`src/rtl/cdb_pkg.sv`:
```
// Shared constants and the default-width entry layout for the common data bus.
// entry_width() keeps parametrised instances consistent with the field order below.
package cdb_pkg;
  localparam int CDB_WADDR_W = 3;
  localparam int CDB_INSTR_W = 32;
  localparam int CDB_DST_W   = 5;

  localparam int DEF_LANES  = 8;
  localparam int DEF_LANE_W = 32;
  localparam int DEF_WARP_W = 3;
  localparam int DEF_SCB_W  = 2;

  typedef struct packed {
    logic                             regwrite;
    logic                             clear;
    logic [DEF_WARP_W-1:0]            warp;
    logic [CDB_WADDR_W-1:0]           waddr;
    logic [DEF_LANES*DEF_LANE_W-1:0]  data;
    logic [CDB_INSTR_W-1:0]           instr;
    logic [DEF_LANES-1:0]             mask;
    logic [DEF_SCB_W-1:0]             scbid;
  } cdb_entry_t;

  function automatic int entry_width(int lanes, int lane_w, int warp_w, int scb_w);
    return 2 + warp_w + CDB_WADDR_W + lanes * lane_w + CDB_INSTR_W + lanes + scb_w;
  endfunction
endpackage

```
`src/rtl/cdb_arbiter_if.sv`:
```
// Producer-facing queues plus the registered broadcast port of the common data bus.
interface cdb_arbiter_if #(
  parameter int NUM_SRC = 2,
  parameter int LANES   = 8,
  parameter int LANE_W  = 32,
  parameter int WARP_W  = 3,
  parameter int SCB_W   = 2
);
  logic [NUM_SRC-1:0]              src_valid;
  logic [NUM_SRC-1:0]              src_ready;
  logic [NUM_SRC-1:0]              src_regwrite;
  logic [NUM_SRC-1:0]              src_clear;
  logic [NUM_SRC*WARP_W-1:0]       src_warp;
  logic [NUM_SRC*5-1:0]            src_dst;
  logic [NUM_SRC*LANES*LANE_W-1:0] src_data;
  logic [NUM_SRC*32-1:0]           src_instr;
  logic [NUM_SRC*LANES-1:0]        src_mask;
  logic [NUM_SRC*SCB_W-1:0]        src_scbid;
  logic [NUM_SRC-1:0]              src_grant;

  logic                            cdb_valid;
  logic                            cdb_regwrite;
  logic [WARP_W-1:0]               cdb_warp;
  logic [2:0]                      cdb_waddr;
  logic [LANES*LANE_W-1:0]         cdb_data;
  logic [31:0]                     cdb_instr;
  logic [LANES-1:0]                cdb_mask;
  logic                            cdb_clear_valid;
  logic [SCB_W-1:0]                cdb_clear_scbid;

  modport master (
    output src_valid, src_regwrite, src_clear, src_warp, src_dst, src_data,
           src_instr, src_mask, src_scbid,
    input  src_ready, src_grant, cdb_valid, cdb_regwrite, cdb_warp, cdb_waddr,
           cdb_data, cdb_instr, cdb_mask, cdb_clear_valid, cdb_clear_scbid
  );

  modport slave (
    input  src_valid, src_regwrite, src_clear, src_warp, src_dst, src_data,
           src_instr, src_mask, src_scbid,
    output src_ready, src_grant, cdb_valid, cdb_regwrite, cdb_warp, cdb_waddr,
           cdb_data, cdb_instr, cdb_mask, cdb_clear_valid, cdb_clear_scbid
  );
endinterface

```
`src/rtl/cdb_src_fifo.sv`:
```
// Per-source entry queue, DEPTH deep; head is readable the cycle after the first push.
// full/empty come straight from the registered count; push when full and pop when empty are ignored.
module cdb_src_fifo #(
  parameter int DEPTH = 2,
  parameter int W     = 8
) (
  input  logic         clk,
  input  logic         rst,
  input  logic         push,
  input  logic [W-1:0] push_data,
  input  logic         pop,
  output logic         full,
  output logic         empty,
  output logic [W-1:0] head
);
  localparam int AW = $clog2(DEPTH);

  logic [W-1:0]  mem [DEPTH];
  logic [AW-1:0] wr_ptr;
  logic [AW-1:0] rd_ptr;
  logic [AW:0]   count;
  logic          do_push;
  logic          do_pop;

  assign full    = (count == (AW+1)'(DEPTH));
  assign empty   = (count == '0);
  assign do_push = push & ~full;
  assign do_pop  = pop & ~empty;
  assign head    = mem[rd_ptr];

  always_ff @(posedge clk) begin
    if (rst) begin
      wr_ptr <= '0;
      rd_ptr <= '0;
      count  <= '0;
    end else begin
      if (do_push) wr_ptr <= wr_ptr + AW'(1);
      if (do_pop)  rd_ptr <= rd_ptr + AW'(1);
      case ({do_push, do_pop})
        2'b10:   count <= count + (AW+1)'(1);
        2'b01:   count <= count - (AW+1)'(1);
        default: count <= count;
      endcase
    end
  end

  always_ff @(posedge clk) begin
    if (do_push) mem[wr_ptr] <= push_data;
  end
endmodule

```
`src/rtl/cdb_arbiter.sv`:
```
// Round-robin common data bus: per-source queues, one registered broadcast per cycle, 2-cycle min latency.
// src_ready is the registered not-full of each queue; the broadcast side has no backpressure.
module cdb_arbiter
  import cdb_pkg::*;
#(
  parameter int NUM_SRC = 2,
  parameter int DEPTH   = 2,
  parameter int LANES   = 8,
  parameter int LANE_W  = 32,
  parameter int WARP_W  = 3,
  parameter int SCB_W   = 2
) (
  input  logic          clk,
  input  logic          rst,
  cdb_arbiter_if.slave  bus
);
  localparam int DATA_W = LANES * LANE_W;
  localparam int PTR_W  = $clog2(NUM_SRC);
  localparam int EW     = entry_width(LANES, LANE_W, WARP_W, SCB_W);

  typedef struct packed {
    logic                   regwrite;
    logic                   clear;
    logic [WARP_W-1:0]      warp;
    logic [CDB_WADDR_W-1:0] waddr;
    logic [DATA_W-1:0]      data;
    logic [CDB_INSTR_W-1:0] instr;
    logic [LANES-1:0]       mask;
    logic [SCB_W-1:0]       scbid;
  } entry_t;

  entry_t               push_entry [NUM_SRC];
  entry_t               head       [NUM_SRC];
  logic [NUM_SRC-1:0]   full;
  logic [NUM_SRC-1:0]   empty;
  logic [NUM_SRC-1:0]   push;
  logic [NUM_SRC-1:0]   req;
  logic [NUM_SRC-1:0]   grant;
  logic [2*NUM_SRC-1:0] req2;
  logic [2*NUM_SRC-1:0] rot2;
  logic [PTR_W:0]       offset;
  logic [PTR_W:0]       idx_sum;
  logic [PTR_W-1:0]     grant_idx;
  logic [PTR_W-1:0]     rr_ptr;
  logic [PTR_W-1:0]     rr_nxt;
  logic                 grant_any;
  entry_t               out_q;
  logic                 out_vld;

  for (genvar gi = 0; gi < NUM_SRC; gi++) begin : g_src
    logic [1:0] unused_dst_hi;

    assign unused_dst_hi  = bus.src_dst[gi*5+3 +: 2];
    assign push_entry[gi] = '{
      regwrite: bus.src_regwrite[gi],
      clear:    bus.src_clear[gi],
      warp:     bus.src_warp[gi*WARP_W +: WARP_W],
      waddr:    bus.src_dst[gi*5 +: CDB_WADDR_W],
      data:     bus.src_data[gi*DATA_W +: DATA_W],
      instr:    bus.src_instr[gi*CDB_INSTR_W +: CDB_INSTR_W],
      mask:     bus.src_mask[gi*LANES +: LANES],
      scbid:    bus.src_scbid[gi*SCB_W +: SCB_W]
    };
    // Entries with neither flag set carry no work, so they are accepted and discarded.
    assign push[gi] = bus.src_valid[gi] & bus.src_ready[gi] &
                      (bus.src_regwrite[gi] | bus.src_clear[gi]);
    assign bus.src_ready[gi] = ~full[gi] & ~rst;

    cdb_src_fifo #(.DEPTH(DEPTH), .W(EW)) u_fifo (
      .clk       (clk),
      .rst       (rst),
      .push      (push[gi]),
      .push_data (push_entry[gi]),
      .pop       (grant[gi]),
      .full      (full[gi]),
      .empty     (empty[gi]),
      .head      (head[gi])
    );
  end

  assign req  = ~empty & {NUM_SRC{~rst}};
  assign req2 = {req, req};
  assign rot2 = req2 >> rr_ptr;

  // Rotating the doubled request vector puts rr_ptr at bit 0; the lowest set bit is the winner.
  always_comb begin
    grant_any = 1'b0;
    offset    = '0;
    for (int k = NUM_SRC - 1; k >= 0; k--) begin
      if (rot2[k]) begin
        grant_any = 1'b1;
        offset    = (PTR_W+1)'(k);
      end
    end
    idx_sum = {1'b0, rr_ptr} + offset;
    if (idx_sum >= (PTR_W+1)'(NUM_SRC)) idx_sum = idx_sum - (PTR_W+1)'(NUM_SRC);
    grant_idx = idx_sum[PTR_W-1:0];
    rr_nxt    = (grant_idx == PTR_W'(NUM_SRC - 1)) ? '0 : grant_idx + PTR_W'(1);
    grant     = '0;
    if (grant_any) grant[grant_idx] = 1'b1;
  end

  always_ff @(posedge clk) begin
    if (rst) begin
      rr_ptr  <= '0;
      out_vld <= 1'b0;
      out_q   <= '0;
    end else begin
      out_vld <= grant_any;
      if (grant_any) begin
        out_q  <= head[grant_idx];
        rr_ptr <= rr_nxt;
      end
    end
  end

  assign bus.src_grant       = grant;
  assign bus.cdb_valid       = out_vld;
  assign bus.cdb_regwrite    = out_vld & out_q.regwrite;
  assign bus.cdb_warp        = out_q.warp;
  assign bus.cdb_waddr       = out_q.waddr;
  assign bus.cdb_data        = out_q.data;
  assign bus.cdb_instr       = out_q.instr;
  assign bus.cdb_mask        = out_q.mask;
  assign bus.cdb_clear_valid = out_vld & out_q.clear;
  assign bus.cdb_clear_scbid = out_q.scbid;
endmodule
```
`src/flat_wrapper.sv`:
```
// flat-port wrapper written by rule: the top's interface ports become plain ports
module cdb_arbiter_flat import cdb_pkg::*;
#(
  parameter int NUM_SRC = 2,
  parameter int DEPTH   = 2,
  parameter int LANES   = 8,
  parameter int LANE_W  = 32,
  parameter int WARP_W  = 3,
  parameter int SCB_W   = 2
)
  (clk, rst, bus_src_valid, bus_src_regwrite, bus_src_clear, bus_src_warp, bus_src_dst, bus_src_data, bus_src_instr, bus_src_mask, bus_src_scbid, bus_src_ready, bus_src_grant, bus_cdb_valid, bus_cdb_regwrite, bus_cdb_warp, bus_cdb_waddr, bus_cdb_data, bus_cdb_instr, bus_cdb_mask, bus_cdb_clear_valid, bus_cdb_clear_scbid);
  cdb_arbiter_if #(.NUM_SRC(NUM_SRC), .LANES(LANES), .LANE_W(LANE_W), .WARP_W(WARP_W), .SCB_W(SCB_W)) bus_i ();
  input  logic clk;
  input  logic rst;
  input wire logic [$bits(bus_i.src_valid)-1:0] bus_src_valid;
  input wire logic [$bits(bus_i.src_regwrite)-1:0] bus_src_regwrite;
  input wire logic [$bits(bus_i.src_clear)-1:0] bus_src_clear;
  input wire logic [$bits(bus_i.src_warp)-1:0] bus_src_warp;
  input wire logic [$bits(bus_i.src_dst)-1:0] bus_src_dst;
  input wire logic [$bits(bus_i.src_data)-1:0] bus_src_data;
  input wire logic [$bits(bus_i.src_instr)-1:0] bus_src_instr;
  input wire logic [$bits(bus_i.src_mask)-1:0] bus_src_mask;
  input wire logic [$bits(bus_i.src_scbid)-1:0] bus_src_scbid;
  output wire logic [$bits(bus_i.src_ready)-1:0] bus_src_ready;
  output wire logic [$bits(bus_i.src_grant)-1:0] bus_src_grant;
  output wire logic [$bits(bus_i.cdb_valid)-1:0] bus_cdb_valid;
  output wire logic [$bits(bus_i.cdb_regwrite)-1:0] bus_cdb_regwrite;
  output wire logic [$bits(bus_i.cdb_warp)-1:0] bus_cdb_warp;
  output wire logic [$bits(bus_i.cdb_waddr)-1:0] bus_cdb_waddr;
  output wire logic [$bits(bus_i.cdb_data)-1:0] bus_cdb_data;
  output wire logic [$bits(bus_i.cdb_instr)-1:0] bus_cdb_instr;
  output wire logic [$bits(bus_i.cdb_mask)-1:0] bus_cdb_mask;
  output wire logic [$bits(bus_i.cdb_clear_valid)-1:0] bus_cdb_clear_valid;
  output wire logic [$bits(bus_i.cdb_clear_scbid)-1:0] bus_cdb_clear_scbid;
  assign bus_i.src_valid = bus_src_valid;
  assign bus_i.src_regwrite = bus_src_regwrite;
  assign bus_i.src_clear = bus_src_clear;
  assign bus_i.src_warp = bus_src_warp;
  assign bus_i.src_dst = bus_src_dst;
  assign bus_i.src_data = bus_src_data;
  assign bus_i.src_instr = bus_src_instr;
  assign bus_i.src_mask = bus_src_mask;
  assign bus_i.src_scbid = bus_src_scbid;
  assign bus_src_ready = bus_i.src_ready;
  assign bus_src_grant = bus_i.src_grant;
  assign bus_cdb_valid = bus_i.cdb_valid;
  assign bus_cdb_regwrite = bus_i.cdb_regwrite;
  assign bus_cdb_warp = bus_i.cdb_warp;
  assign bus_cdb_waddr = bus_i.cdb_waddr;
  assign bus_cdb_data = bus_i.cdb_data;
  assign bus_cdb_instr = bus_i.cdb_instr;
  assign bus_cdb_mask = bus_i.cdb_mask;
  assign bus_cdb_clear_valid = bus_i.cdb_clear_valid;
  assign bus_cdb_clear_scbid = bus_i.cdb_clear_scbid;
  cdb_arbiter #(.NUM_SRC(NUM_SRC), .DEPTH(DEPTH), .LANES(LANES), .LANE_W(LANE_W), .WARP_W(WARP_W), .SCB_W(SCB_W)) u_core (.clk(clk), .rst(rst), .bus(bus_i));
endmodule
```
`config.mk`:
```
export PLATFORM = ihp-sg13g2
export DESIGN_NAME = cdb_arbiter_flat
export DESIGN_NICKNAME = d
export VERILOG_FILES = /design/src/rtl/cdb_pkg.sv /design/src/rtl/cdb_arbiter_if.sv /design/src/rtl/cdb_src_fifo.sv /design/src/rtl/cdb_arbiter.sv /design/src/flat_wrapper.sv
export SDC_FILE = /design/constraint.sdc
export NUM_CORES = 2
export LEC_CHECK = 0
export BUFFER_PORTS_ARGS = -buffer_cell sg13g2_buf_2
export CORE_MARGIN = 17
export CORE_UTILIZATION = 35
export CTS_CLUSTER_SIZE = 7
export DETAILED_ROUTE_END_ITERATION = 12
export GPL_TIMING_DRIVEN = 0
export PLACE_DENSITY_LB_ADDON = 0.25
export RECOVER_POWER = 50
export SYNTH_ARGS = -nofsm -noshare
export SYNTH_HDL_FRONTEND = slang
export SYNTH_SLANG_ARGS = --single-unit
```
`constraint.sdc`:
```
create_clock -name clk -period 1.5 [get_ports clk]
set_input_delay 0.225 -clock clk [delete_from_list [all_inputs] [get_ports clk]]
set_output_delay 0.225 -clock clk [all_outputs]
set_load 0.01 [all_outputs]
```
Word level (Yosys, flattened, before mapping)
Memory sizes are Yosys's and may differ from the RTL's. A register that Yosys moved wholly into a read port is not among the register bits.
Cells that the tools add are included.
{"block": "totals", "ram_bits": 1224, "memories": 2, "ff_bits": 316}
{"name": "u_core.g_src[0].u_fifo.mem", "words": 2, "word_bits": 306, "read_ports": 1, "rd_clocked_by_memory_dff": 1, "write_ports": 1, "line_no": "cdb_src_fifo.sv:18", "rtl": "logic [W-1:0] mem [DEPTH];"}
{"name": "u_core.g_src[1].u_fifo.mem", "words": 2, "word_bits": 306, "read_ports": 1, "rd_clocked_by_memory_dff": 1, "write_ports": 1, "line_no": "cdb_src_fifo.sv:18"}
{"block": "classes", "n_mux": 22, "addsub": 11, "n_bitwise": 22, "shift": 1, "reduce_logical": 5, "eq_ne": 6, "magnitude_cmp": 4}
{"cell": "306-bit two-way mux", "n": 3}
{"cell": "1-bit two-way mux", "n": 14}
{"cell": "1-bit bitwise AND", "n": 12}
{"cell": "2-bit equality test (second input constant)", "n": 4}
{"cell": "2-bit case mux with 2 select lines", "n": 2}
{"cell": "1-bit adder (second input constant)", "n": 5}
{"cell": "1-bit NOT", "n": 5}
{"cell": "2-bit by 1-bit adder with 2-bit output (second input constant)", "n": 2}
{"cell": "2-bit by 1-bit equality test with 1-bit output (second input constant)", "n": 2}
{"cell": "2-bit greater-or-equal comparator (second input constant)", "n": 2}
{"cell": "2-bit logical NOT", "n": 2}
{"cell": "2-bit two-way mux", "n": 2}
{"cell": "2-bit nonzero test", "n": 2}
{"cell": "4-bit by 1-bit right shift with 2-bit output", "n": 1}
{"cell": "2-bit by 1-bit subtractor with 2-bit output (second input constant)", "n": 2}
{"cell": "1-bit by 2-bit adder with 2-bit output", "n": 1}
{"cell": "2-bit bitwise AND", "n": 1}
{"cell": "1-bit by 2-bit < comparator with 1-bit output (second input constant)", "n": 1}
{"cell": "1-bit NOT with 2-bit output", "n": 1}
{"cell": "2-bit NOT", "n": 1}
{"cell": "1-bit OR", "n": 2}
{"cell": "1-bit demux with 1-bit select", "n": 1}
{"cell": "1-bit greater-or-equal comparator (second input constant)", "n": 1}
{"cell": "1-bit logical AND", "n": 1}
{"cell": "1-bit subtractor (second input constant)", "n": 1}

Depth between registers and ports, before layout
{"block": "logic_depth", "word_depth": 17, "ltp_mapped": 10, "mapped_depth_nobuf": 4}

Cells and area by module
From an unflattened synthesis, not the netlist that was laid out.
{"block": "hier_totals", "hier_cells": 5674, "area_unflattened_um2": 134842.6}
{"module": "cdb_src_fifo", "area_per_inst_um2": 50583.7, "n_inst": 2, "cells_per_inst": 1670}
{"module": "cdb_arbiter", "area_per_inst_um2": 33675.3, "n_inst": 1, "cells_per_inst": 2334}

Worst setup path before layout
Ideal clock, no wire load.
{"block": "synth_timing", "path_type": "reg-to-reg", "from": "reg u_core.g_src[0].u_fifo.count[1]", "to": "mem u_core.g_src[0].u_fifo.mem[0][195] (netlist bit)", "setup_ps": 122, "synth_period_minus_slack_ps": 1213, "arrival_ps": 1091, "stages_incl_launch_ff": 10, "path_slack_ps": 287, "t_required_ps": 1378, "path_cell_list": "dfrbpq_1 -> buf_8 -> nor2b_2 -> nor3_2 -> nor2b_2 -> buf_8 -> buf_16 -> buf_16 -> buf_16 -> mux2_1"}
{"block": "synth_between", "elab_chain_len": 8}
{"element": "start: declaration", "line_no": "cdb_src_fifo.sv:21", "rtl": "logic [AW:0] count;"}
{"element": "start signal: assignment", "line_no": "cdb_src_fifo.sv:40", "rtl": "2'b10: count <= count + (AW+1)'(1);"}
{"element": "start signal: assignment", "line_no": "cdb_src_fifo.sv:41", "rtl": "2'b01: count <= count - (AW+1)'(1);"}
{"element": "start signal: assignment", "line_no": "cdb_src_fifo.sv:42", "rtl": "default: count <= count;"}
{"element": "2-bit equality test *", "line_no": "cdb_src_fifo.sv:25", "rtl": "assign full = (count == (AW+1)'(DEPTH));"}
{"element": "1-bit NOT *", "line_no": "cdb_src_fifo.sv:27, cdb_arbiter.sv:67"}
{"element": "1-bit bitwise AND", "line_no": "cdb_arbiter.sv:67", "rtl": "assign bus.src_ready[gi] = ~full[gi] & ~rst;"}
{"element": "1-bit bitwise AND (2 in series)", "line_no": "cdb_arbiter.sv:65", "rtl": "assign push[gi] = bus.src_valid[gi] & bus.src_ready[gi] &"}
{"element": "1-bit bitwise AND *", "line_no": "cdb_src_fifo.sv:27", "rtl": "assign do_push = push & ~full;"}
{"element": "1-bit two-way mux *", "line_no": "cdb_src_fifo.sv:48", "rtl": "if (do_push) mem[wr_ptr] <= push_data;"}
{"element": "1-bit two-way mux (not written as such) *", "line_no": "cdb_src_fifo.sv:48"}
{"element": "end: declaration", "line_no": "cdb_src_fifo.sv:18"}
Every way passes the cells marked *; elsewhere a longest branch is shown, timed or not.

Worst setup path in the final report
{"block": "layout_timing", "from": "reg u_core.g_src[1].u_fifo.count[0]", "to": "mem u_core.g_src[1].u_fifo.mem[1][25] (netlist bit)"}
{"block": "layout_between", "elab_chain_len": 8}
{"element": "start: declaration", "line_no": "cdb_src_fifo.sv:21"}
{"element": "start signal: assignment", "line_no": "cdb_src_fifo.sv:40"}
{"element": "start signal: assignment", "line_no": "cdb_src_fifo.sv:41"}
{"element": "start signal: assignment", "line_no": "cdb_src_fifo.sv:42"}
{"element": "2-bit equality test *", "line_no": "cdb_src_fifo.sv:25"}
{"element": "1-bit NOT *", "line_no": "cdb_src_fifo.sv:27, cdb_arbiter.sv:67"}
{"element": "1-bit bitwise AND", "line_no": "cdb_arbiter.sv:67"}
{"element": "1-bit bitwise AND (2 in series)", "line_no": "cdb_arbiter.sv:65"}
{"element": "1-bit bitwise AND *", "line_no": "cdb_src_fifo.sv:27"}
{"element": "1-bit two-way mux *", "line_no": "cdb_src_fifo.sv:48"}
{"element": "1-bit two-way mux (not written as such) *", "line_no": "cdb_src_fifo.sv:48"}
{"element": "end: declaration", "line_no": "cdb_src_fifo.sv:18"}
Marked as above.

==> reports/qor.tcl <==
set qor(design.die.area_um2) 429000
set qor(wire_length_per_cell_after_detailed_routing_um) 37.1
set qor(timing.hold.worst_path_depth) 5
set qor(fanout_violations) 1
set qor(rr_endpoint) {u_core.g_src[1].u_fifo.mem[1][25]}
set qor(end_of_the_worst_hold_path) {u_core.g_src[1].u_fifo.wr_ptr}
set qor(reg2reg_from) {u_core.g_src[1].u_fifo.count[0]}
set qor(worst-path-max-fanout) 8
set qor(die-width_um) 655
set qor(run_status) {complete, but fails checks}
set qor(ys_seq_area_frac) 0.559
set qor(io_pins) 931
set qor(max-slew-margin-rel) 0.758
set qor(first_global_vias) 58898
set qor(cap_viol_max_count) 0
set qor(htreeDepth) 5
set qor(yosys_warnings) 1
set qor(crit_arrival_ns) 1.92
set qor(final_layout_size_suffix_gt1_frac) 0.216
set qor(antenna_found_initial) 29
set qor(grtUsageTotal) 0.104
set qor(drt-initial-drc-count) 2687
set qor(place_ws_ns) -1.31
set qor(final-instance-count-excl-fill) 9713
set qor(cts-root-to-sink-buffers) 4
set qor(drc) 0
set qor(dr_total_vias) 54170
set qor(skew_ns) 0.0134
set qor(wl_mm) 360
set qor(tritoncts.num_buffers) 270
set qor(tapcell.inserted) 0
set qor(final-setup-viol-count) 118
set qor(rows) 163
set qor(violations) {fanout limit, setup timing}
set qor(layout_setup_ws_ns) -0.0774
set qor(timing_worst_setup_path_type) {register to register}
set qor(nets) 10328
set qor(clk_latency_ns) 0.47
set qor(crit_path_start_kind) {register}
set qor(rsz_0062_raised_after_global_routing) {yes}
set qor(root_buffer) {sg13g2_buf_16}
set qor(post_synth_cell_types) 30
set qor(grt_start_max_net_pins) 17
set qor(ir_drop_v) 0.0355
set qor(report.final.slew_viol_count) 0
set qor(rrSetupSlack_ns) -0.08
set qor(critical_path.endpoint_type) {register}
set qor(final_core_utilization) 0.490
set qor(cp_slowest_stage_delay_ns) 0.21
set qor(cts_tree) {built}
set qor(post_synth.cell_area_avg_um2) 23.3
set qor(gp_routability_congestion) 0.536
set qor(port_buffers) 925
set qor(dp.final_hpwl_mm) 283
set qor(min-delay-start) {rst}
set qor(seq_cells_post_synth) 1542
set qor(drt.antenna.violating_nets) 0
set qor(fp.coreArea_um2) 382000
set qor(critPathTopFamily) {buffers and inverters}
set qor(detailed_routing_iterations_pass_1) 5
set qor(min-delay-path-class) {input port to register}
set qor(postSynth.topFlopCell) {sg13g2_dfrbpq_1}
set qor(max_slew.worst_pin.slew_ns) 0.606
set qor(mappedNetlistArea_um2) 135000
set qor(place.detailed.instances) 8694
set qor(grt-ovfl-total) 0
set qor(clock_slew_at_reported_path_ffs_ns) 0.03
set qor(final.hold.worst_slack_ns) 0.213
set qor(critPathRequiredTime_ns) 1.84
set qor(syn2layout_area_growth_pct) 38.8
set qor(total_buffers_and_inverters_traversed_by_the_critical_path) 6
set qor(period_share) 1.05
set qor(power_density_nw_per_um2) 849
set qor(power.leakage_uw) 13.9
set qor(post-route-min-period_ns) 1.58
set qor(critical_path.cell_chain) {buf_1 > nor2b_2 > nor3_1 > and2_1 > buf_16 > buf_16 > buf_2 > buf_8 > buf_2 > mux2_1}
set qor(worst_path_max_delay_cell) {sg13g2_dfrbpq_2}
set qor(synthesis.instances) 5792
set qor(floorplan.initialDensity) 0.353
set qor(via_per_inst) 5.58
set qor(ff2ff_path_depth) 10
set qor(hold_viol) 0
set qor(dieHeight_um) 655
set qor(achievable-frequency_mhz) 634
set qor(grt_pass1_wl_mm) 502
set qor(cts_sinks) 1542
==> cell usage in the layout, fill, tap and decap left out, types with 12 or more instances in the layout <==
cell	instances
sg13g2_tiehi	1542
sg13g2_buf_8	279
sg13g2_buf_16	389
sg13g2_nand3_1	612
sg13g2_dlygate4sd3_1	615
sg13g2_buf_4	182
sg13g2_nand2_2	12
sg13g2_buf_2	1222
sg13g2_nand4_1	306
sg13g2_buf_1	509
sg13g2_a21o_1	305
sg13g2_nand2_1	297
sg13g2_dfrbpq_1	1538
sg13g2_mux2_1	1838
==> synth_stat cells, types with 2 or more instances <==
cell type / count / area share
sg13g2_buf_8: 146 / 0.025
sg13g2_nor3_2: 2 / 0.00024
sg13g2_xnor2_1: 5 / 0.00054
sg13g2_nand3_1: 612 / 0.041
sg13g2_buf_1: 347 / 0.019
sg13g2_nor3_1: 3 / 0.00020
sg13g2_buf_4: 98 / 0.011
sg13g2_nand4_1: 306 / 0.025
sg13g2_o21ai_1: 10 / 0.00067
sg13g2_nor2b_2: 3 / 0.00028
sg13g2_and2_1: 5 / 0.00034
sg13g2_nand2_1: 309 / 0.017
sg13g2_mux2_1: 1838 / 0.25
sg13g2_a21oi_1: 4 / 0.00027
sg13g2_buf_16: 31 / 0.010
sg13g2_buf_2: 197 / 0.013
sg13g2_a21o_1: 306 / 0.029
sg13g2_dfrbpq_1: 1542 / 0.56
sg13g2_inv_1: 5 / 0.00020
sg13g2_nor2_1: 13 / 0.00070
==> per-stage QoR <==
stage / power [µW] / setup TNS, ns / area [µm²]
after global placement: 110000 / -393.74 / 155000
after global routing: 165000 / -75.73 / 187000
final: 159000 / -2.69 / 187000
after CTS: 155000 / -0.245 / 183000
after detailed placement: 113000 / -839.83 / 158000
after floorplan: 97700 / 0 / 146000
==> layout make-up <==
type | count | area [µm²]
Antenna cell | 3 | 16.3
Inverter | 6 | 36.3
Tie cell | 1542 | 11200
Multi-Input combinational cell | 3424 | 48900
Timing Repair Buffer | 2119 | 27000
Fill cell | 20875 | 195000
Clock buffer | 274 | 12400
Buffer | 803 | 12300
Sequential cell | 1542 | 75500
==> power breakdown <==
part / switching, µW / internal, µW / total [µW]
Clock: 13400 / 26500 / 40000
Combinational: 19500 / 23200 / 42700
Sequential: 4140 / 72300 / 76500
Total: 37100 / 122000 / 159000
==> registers in the layout, summed over array words and instances, names as in the netlist, named ones only <==
register and count:
u_core.bus.cdb_data 256, u_core.bus.cdb_mask 8, u_core.g_src.u_fifo.mem 1224, u_core.bus.cdb_clear_scbid 2, u_core.g_src.u_fifo.rd_ptr 2, u_core.g_src.u_fifo.count 4, u_core.bus.cdb_warp 3, u_core.bus.cdb_waddr 3
u_core.out_q 2, u_core.rr_ptr 1, u_core.g_src.u_fifo.wr_ptr 2, u_core.bus.cdb_instr 32, u_core.bus.cdb_valid 1
==> tightest hold or removal path: stages <==
cell and delay (ns):
sg13g2_buf_4 0.07, sg13g2_or3_1 0.16, sg13g2_buf_1 0.08, sg13g2_nand2_1 0.04, sg13g2_a21oi_1 0.06
==> logic make-up after synthesis <==
family          Yosys count  share of synthesized area
buf+inv                 825                     0.0786
xor+xnor                  5                   0.000537
simple gates           1260                     0.0847
other cells               1                  0.0000537
mux                    1838                      0.247
compound gates          321                     0.0298
flops                  1542                      0.559
==> worst max path at each step <==
stage,slack [ns],to,cells past startpoint,start
global placement,-0.43,u_core.g_src[0].u_fifo.mem[1][217],9,bus_src_clear[0]
floorplan,0.29,u_core.g_src[0].u_fifo.mem[0][195],9,u_core.g_src[0].u_fifo.count[1]
detailed placement,-1.31,u_core.g_src[0].u_fifo.mem[1][296],11,bus_src_clear[0]
CTS,-0.10,bus_src_grant[1],4,u_core.g_src[0].u_fifo.count[0]
global route,-0.17,bus_src_grant[1],4,u_core.g_src[0].u_fifo.count[0]
finish,-0.08,u_core.g_src[1].u_fifo.mem[1][25],10,u_core.g_src[1].u_fifo.count[0]
==> what timing repair did <==
item / in CTS / in global routing
hold endpoints to repair: 1226 / 0
hold buffers: 615 / 0
pin swaps: 17 / 75
setup buffers: 53 / 92
setup endpoints to repair: 1285 / 902
gates resized for setup: 444 / 537
==> layer usage <==
layer / global-route usage / wire [µm] / part of all wire
Metal2: 0.249 / 191000 / 0.53
Metal3: 0.172 / 161000 / 0.45
Metal4: 0.00212 / 7610 / 0.021
Metal5: 0 / 298 / 0.00083
Note: power is estimated with default switching activity, not from simulation.
